[src/rtl/key_debounce_multi.sv]
// key_debounce_multi: per-key synchronizer and debouncer with press/release/long-press/auto-repeat pulses.
module key_debounce_multi #(
  parameter int   N_KEYS        = 4,
  parameter int   DEB_CYCLES    = 1_000_000,
  parameter int   LONG_CYCLES   = 50_000_000,
  parameter int   REPEAT_CYCLES = 10_000_000,
  parameter logic PRESS_LEVEL   = 1'b0
) (
  input  logic              sys_clk,
  input  logic              sys_rst,
  input  logic [N_KEYS-1:0] key_in,
  output logic [N_KEYS-1:0] key_state,
  output logic [N_KEYS-1:0] key_press,
  output logic [N_KEYS-1:0] key_release,
  output logic [N_KEYS-1:0] key_long,
  output logic [N_KEYS-1:0] key_repeat,
  output logic              key_event
);
  localparam logic REL = ~PRESS_LEVEL;
  localparam int DW = $clog2(DEB_CYCLES);
  localparam int HW = LONG_CYCLES > 1 ? $clog2(LONG_CYCLES) : 1;
  localparam int RW = REPEAT_CYCLES > 1 ? $clog2(REPEAT_CYCLES) : 1;
  localparam logic [DW-1:0] D_MAX = DW'(DEB_CYCLES - 1);
  localparam logic [HW-1:0] H_MAX = HW'(LONG_CYCLES - 1);
  localparam logic [RW-1:0] R_MAX = RW'(REPEAT_CYCLES > 0 ? REPEAT_CYCLES - 1 : 0);
  typedef enum logic [1:0] {ST_REL, ST_HELD, ST_LONG} state_t;
  assign key_event = |{key_press, key_release, key_long, key_repeat};
  for (genvar i = 0; i < N_KEYS; i++) begin : g_ch
    logic s1, s2, lvl, press_q, rel_q, long_q, rep_q;
    logic diff, acc, acc_press, acc_rel, long_nxt, rep_nxt_p;
    logic [DW-1:0] deb_cnt;
    logic [HW-1:0] hold_cnt, hold_nxt;
    logic [RW-1:0] rep_cnt, rep_nxt;
    state_t st, st_nxt;
    assign diff      = s2 != lvl;
    assign acc       = diff && deb_cnt == D_MAX;
    assign acc_press = acc && s2 == PRESS_LEVEL;
    assign acc_rel   = acc && s2 != PRESS_LEVEL;
    assign key_state[i]   = lvl;
    assign key_press[i]   = press_q;
    assign key_release[i] = rel_q;
    assign key_long[i]    = long_q;
    assign key_repeat[i]  = rep_q;
    always_ff @(posedge sys_clk or posedge sys_rst)
      if (sys_rst) begin
        s1       <= REL;
        s2       <= REL;
        lvl      <= REL;
        deb_cnt  <= '0;
        press_q  <= 1'b0;
        rel_q    <= 1'b0;
        long_q   <= 1'b0;
        rep_q    <= 1'b0;
        hold_cnt <= '0;
        rep_cnt  <= '0;
        st       <= ST_REL;
      end else begin
        s1       <= key_in[i];
        s2       <= s1;
        lvl      <= acc ? s2 : lvl;
        deb_cnt  <= (!diff || acc) ? '0 : deb_cnt + 1'b1;
        press_q  <= acc_press;
        rel_q    <= acc_rel;
        long_q   <= long_nxt;
        rep_q    <= rep_nxt_p;
        hold_cnt <= hold_nxt;
        rep_cnt  <= rep_nxt;
        st       <= st_nxt;
      end
    // an accepted release takes priority over a long/repeat firing in the same cycle
    always_comb begin
      st_nxt    = st;
      hold_nxt  = hold_cnt;
      rep_nxt   = rep_cnt;
      long_nxt  = 1'b0;
      rep_nxt_p = 1'b0;
      case (st)
        ST_REL:
          if (acc_press) begin
            st_nxt   = ST_HELD;
            hold_nxt = '0;
          end
        ST_HELD:
          if (acc_rel) st_nxt = ST_REL;
          else if (hold_cnt == H_MAX) begin
            st_nxt   = ST_LONG;
            long_nxt = 1'b1;
            rep_nxt  = '0;
          end else hold_nxt = hold_cnt + 1'b1;
        ST_LONG:
          if (acc_rel) st_nxt = ST_REL;
          else if (REPEAT_CYCLES > 0) begin
            rep_nxt_p = rep_cnt == R_MAX;
            rep_nxt   = rep_cnt == R_MAX ? '0 : rep_cnt + 1'b1;
          end
        default: st_nxt = ST_REL;
      endcase
    end
  end
endmodule

[config.mk]
export PLATFORM = ihp-sg13g2
export DESIGN_NAME = key_debounce_multi
export DESIGN_NICKNAME = d
export VERILOG_FILES = /design/src/rtl/key_debounce_multi.sv
export SDC_FILE = /design/constraint.sdc
export NUM_CORES = 1
export LEC_CHECK = 0
export BUFFER_PORTS_ARGS = -buffer_cell sg13g2_buf_2
export CAP_MARGIN = 20
export CORE_MARGIN = 24
export CORE_UTILIZATION = 30
export DETAILED_ROUTE_END_ITERATION = 8
export PLACE_DENSITY_LB_ADDON = 0.05
export SLEW_MARGIN = 20
export SYNTH_ARGS = -nofsm -noshare
export SYNTH_HDL_FRONTEND = slang
export SYNTH_SLANG_ARGS = --single-unit
[constraint.sdc]
create_clock -name sys_clk -period 15 [get_ports sys_clk]
set_input_delay 0.75 -clock sys_clk [delete_from_list [all_inputs] [get_ports sys_clk]]
set_output_delay 0.75 -clock sys_clk [all_outputs]
set_load 0.005 [all_outputs]
==> out/summary.txt <==
P per Cell Area: 57.96 nW/µm²
Share of cells above drive strength 1: 0.05389
Initial Util: 0.3030
RD Place Congestion: 0.4643
Vias per cell: 6.644
Worst Max-Slew Pin Slew: 0.8036 ns
Synth Flop Type: dfrbpq_1
Post-synth top area cell: dfrbpq_1
Maximum VDD drop: 0.001453 V
CP startpoint kind: input port
Max Slew Vio Count: 0
Max Freq: 378.6 MHz
RSZ-0062 raised after global routing: no
Die area: 141400 µm²
Tap Cells: 0
First drt pass iteration count: 4
Die Width: 376.1 µm
Clock Sinks: 316
Final Setup Violations: 0
Min Tclk post-route: 2.641 ns
Count leader, synth: dfrbpq_1
Status: finished clean
Synth Cell Area: 32290 µm²
Largest net degree at the start of global routing: 9
Total wire length: 57.92 mm
Hold-fix buffer count after cts: 0
Critical path type: input port to asynchronous set/reset pin
Post-CTS Resized: 0
CTS buffer count: 49
CTS tree: done
Crit end category: asynchronous set/reset pin
Fill cell count: 7010
Mapped Nets: 2036
Crit path arrival time: 2.74 ns
Nets: 1937
Worst Hold End: g_ch[0].s2$_DFF_PP1_
Core area: 106600 µm²
Static leakage: 4721 nW
I/O Pins: 27
Synthesized area per cell: 15.91 µm²
Rows: 86
Critical path, cell by cell: buf_2, inv_1, buf_1, buf_1, buf_1, buf_1, buf_1, buf_1, buf_1, buf_1
Final ANT Viol Nets: 0
Setup bufs post-CTS: 0
Total grt overflow: 0
Total number of vias: 12.82k
CTS max path bufs: 3
Diode count: 0
Sequential area share after synthesis: 0.4794
WP buf/inv: 10
Hold Path Origin: g_ch[0].s1$_DFF_PP1_
Synth area leaders: dfrbpq_1, nor2_1, buf_1, xnor2_1, nand4_1
Syn Inst Count: 2030
RR Startpoint: g_ch[0].deb_cnt[0]$_DFF_PP0_
Chip height: 376.1 µm
Vias in the first global route: 13.70k
Crit-path max FO: 8
Slowest stage cell on the critical path: buf_1
H-tree levels: 3
Share of Yosys cell area claimed by the top area cell type: 0.4794
Post-synth top cells: dfrbpq_1, nor2_1, buf_1
#FFs+latches synth: 316
Setup TNS: 0 ns
Crit path max-delay family: buffers and inverters
Final worst path period share: 0.1761
Hold depth: 0
Most used cell, CP: buf_1
I/O Buffers: 26
All-Layer GR Usage: 0.05306
Final hold viol count: 0
Residual DRC: 0
Yosys warns: 1
Worst slew margin: 0.6795
Clock Latency Late Sink: 0.28 ns
Crit Reg-Reg Endpoint: g_ch[0].rep_cnt[11]$_DFFE_PP0P_
Clk pin slew, worst setup/hold paths: 0.02 ns
Area Growth Syn to Fin: 2.253%
Hold Path Class: flop to flop
R2r setup slk: 12.61 ns
Clock Tree Root: buf_16
Post-Route Skew: 0.008894 ns
WP data required: 15.10 ns
First-pass GRT wire length: 91.35 mm
DP HPWL: 41.87 mm
Placed cells: 1880
Initial antenna violation count: 1
Post-Layout Cell Count: 1930
Synth cell types: 35
Per-cell routed wire length: 30.01 µm
MaxCap Viol Count: 0
First DRT Iteration DRCs: 407
Pins over their fanout limit: 0
Worst Reg-to-Reg Cells: 9
Worst path max stage delay: 0.26 ns
worst reg2reg max path, stage delays in order, from the launching register on:
cell and delay (ns):
dfrbpq_1 0.23, nand4_1 0.23, nor2_1 0.23, nand4_1 0.47, buf_1 0.26, o21ai_1 0.21
buf_1 0.22, buf_1 0.20, or3_1 0.13, a21oi_1 0.05
logic make-up (layout without fill, tap and decap cells):
logic type,count (synthesis),count (layout),share of synthesized area
muxes,34,34,0.01910
xor gates and xnor gates,148,148,0.06652
DFF,316,316,0.4794
AOI/OAI and AO/OA,211,211,0.06332
buffers and inverters,391,291,0.09687
and+or+nand+nor,930,930,0.2748
flip-flops by register name, indices dropped and copies added, names as in the netlist:
register and flops:
g_ch.s2 4, g_ch.deb_cnt 80, g_ch.rep_cnt 96, g_ch.hold_cnt 104, g_ch.st 8, g_ch.rel_q 4, g_ch.press_q 4, g_ch.rep_q 4
g_ch.lvl 4, g_ch.long_q 4, g_ch.s1 4
area by class of cell:
type,instances,area [µm²],area share
clock buffers,49,2223,0.06731
inverters,100,551.6,0.01670
multi-input cells,1323,13680,0.4144
repair buffers,141,1071,0.03242
flip-flops and latches,316,15480,0.4688
clock inverters,1,10.89,0.0003297
how the worst max path moves through the flow:
stage	slack, ns	start	cells after the start	endpoint
after floorplan	8.72	sys_rst	1	g_ch[0].deb_cnt[0]$_DFF_PP0_
after global placement	12.08	sys_rst	10	g_ch[1].deb_cnt[10]$_DFF_PP0_
after detailed placement	11.97	sys_rst	10	g_ch[1].deb_cnt[10]$_DFF_PP0_
after CTS	12.33	sys_rst	10	g_ch[1].deb_cnt[5]$_DFF_PP0_
after global routing	12.20	sys_rst	10	g_ch[1].deb_cnt[11]$_DFF_PP0_
final	12.36	sys_rst	10	g_ch[1].deb_cnt[5]$_DFF_PP0_
routing by layer:
metal,GRT usage,wire length [µm]
Metal2,0.1235,30250
Metal3,0.09154,27350
Metal4,0,328
Metal5,0,0
placed cells by master (no fill, tap or decap), types with 4 or more instances in the layout:
cell / synthesis / final
and4_1: 39 / 39
inv_1: 96 / 96
nor2_1: 239 / 239
a21oi_1: 70 / 70
nor4_2: 14 / 14
inv_2: 4 / 4
or3_1: 24 / 24
a22oi_1: 6 / 6
a21o_1: 24 / 24
xnor2_1: 89 / 89
nand2b_1: 24 / 24
nand2_1: 104 / 104
o21ai_1: 105 / 105
nand4_1: 101 / 101
nand3b_1: 21 / 21
a221oi_1: 6 / 6
nor3_1: 62 / 62
and2_1: 47 / 47
buf_1: 183 / 115
nor3_2: 6 / 6
buf_2: 77 / 26
nor2b_1: 20 / 20
nand3_1: 91 / 91
mux2_1: 34 / 34
or2_1: 28 / 28
nor4_1: 73 / 73
xor2_1: 59 / 59
or4_1: 11 / 11
buf_16: 0 / 49
and3_1: 22 / 22
dfrbpq_1: 316 / 316
metrics by stage:
step           power [W]  setup WS [ns]  area (µm²)  hold slack (ns)    util
6_report        0.001914          12.36       33020           0.1906  0.3098
5_1_grt         0.001963          12.20       33020           0.1953  0.3098
4_1_cts         0.001928          12.33       33020           0.1911  0.3098
3_5_place_dp    0.001177          11.97       30790           0.1842  0.2889
3_3_place_gp    0.001177          12.08       30790           0.1858  0.2889
2_1_floorplan   0.001186          8.716       32290           0.1836       -
power by group:
part	switching, W	internal, W	total, W
combinational	0.0000153	0.00000440	0.0000198
clock	0.000267	0.000476	0.000747
sequential	0.00000249	0.00114	0.00115
No activity file was read; power rests on OpenSTA's default activity.
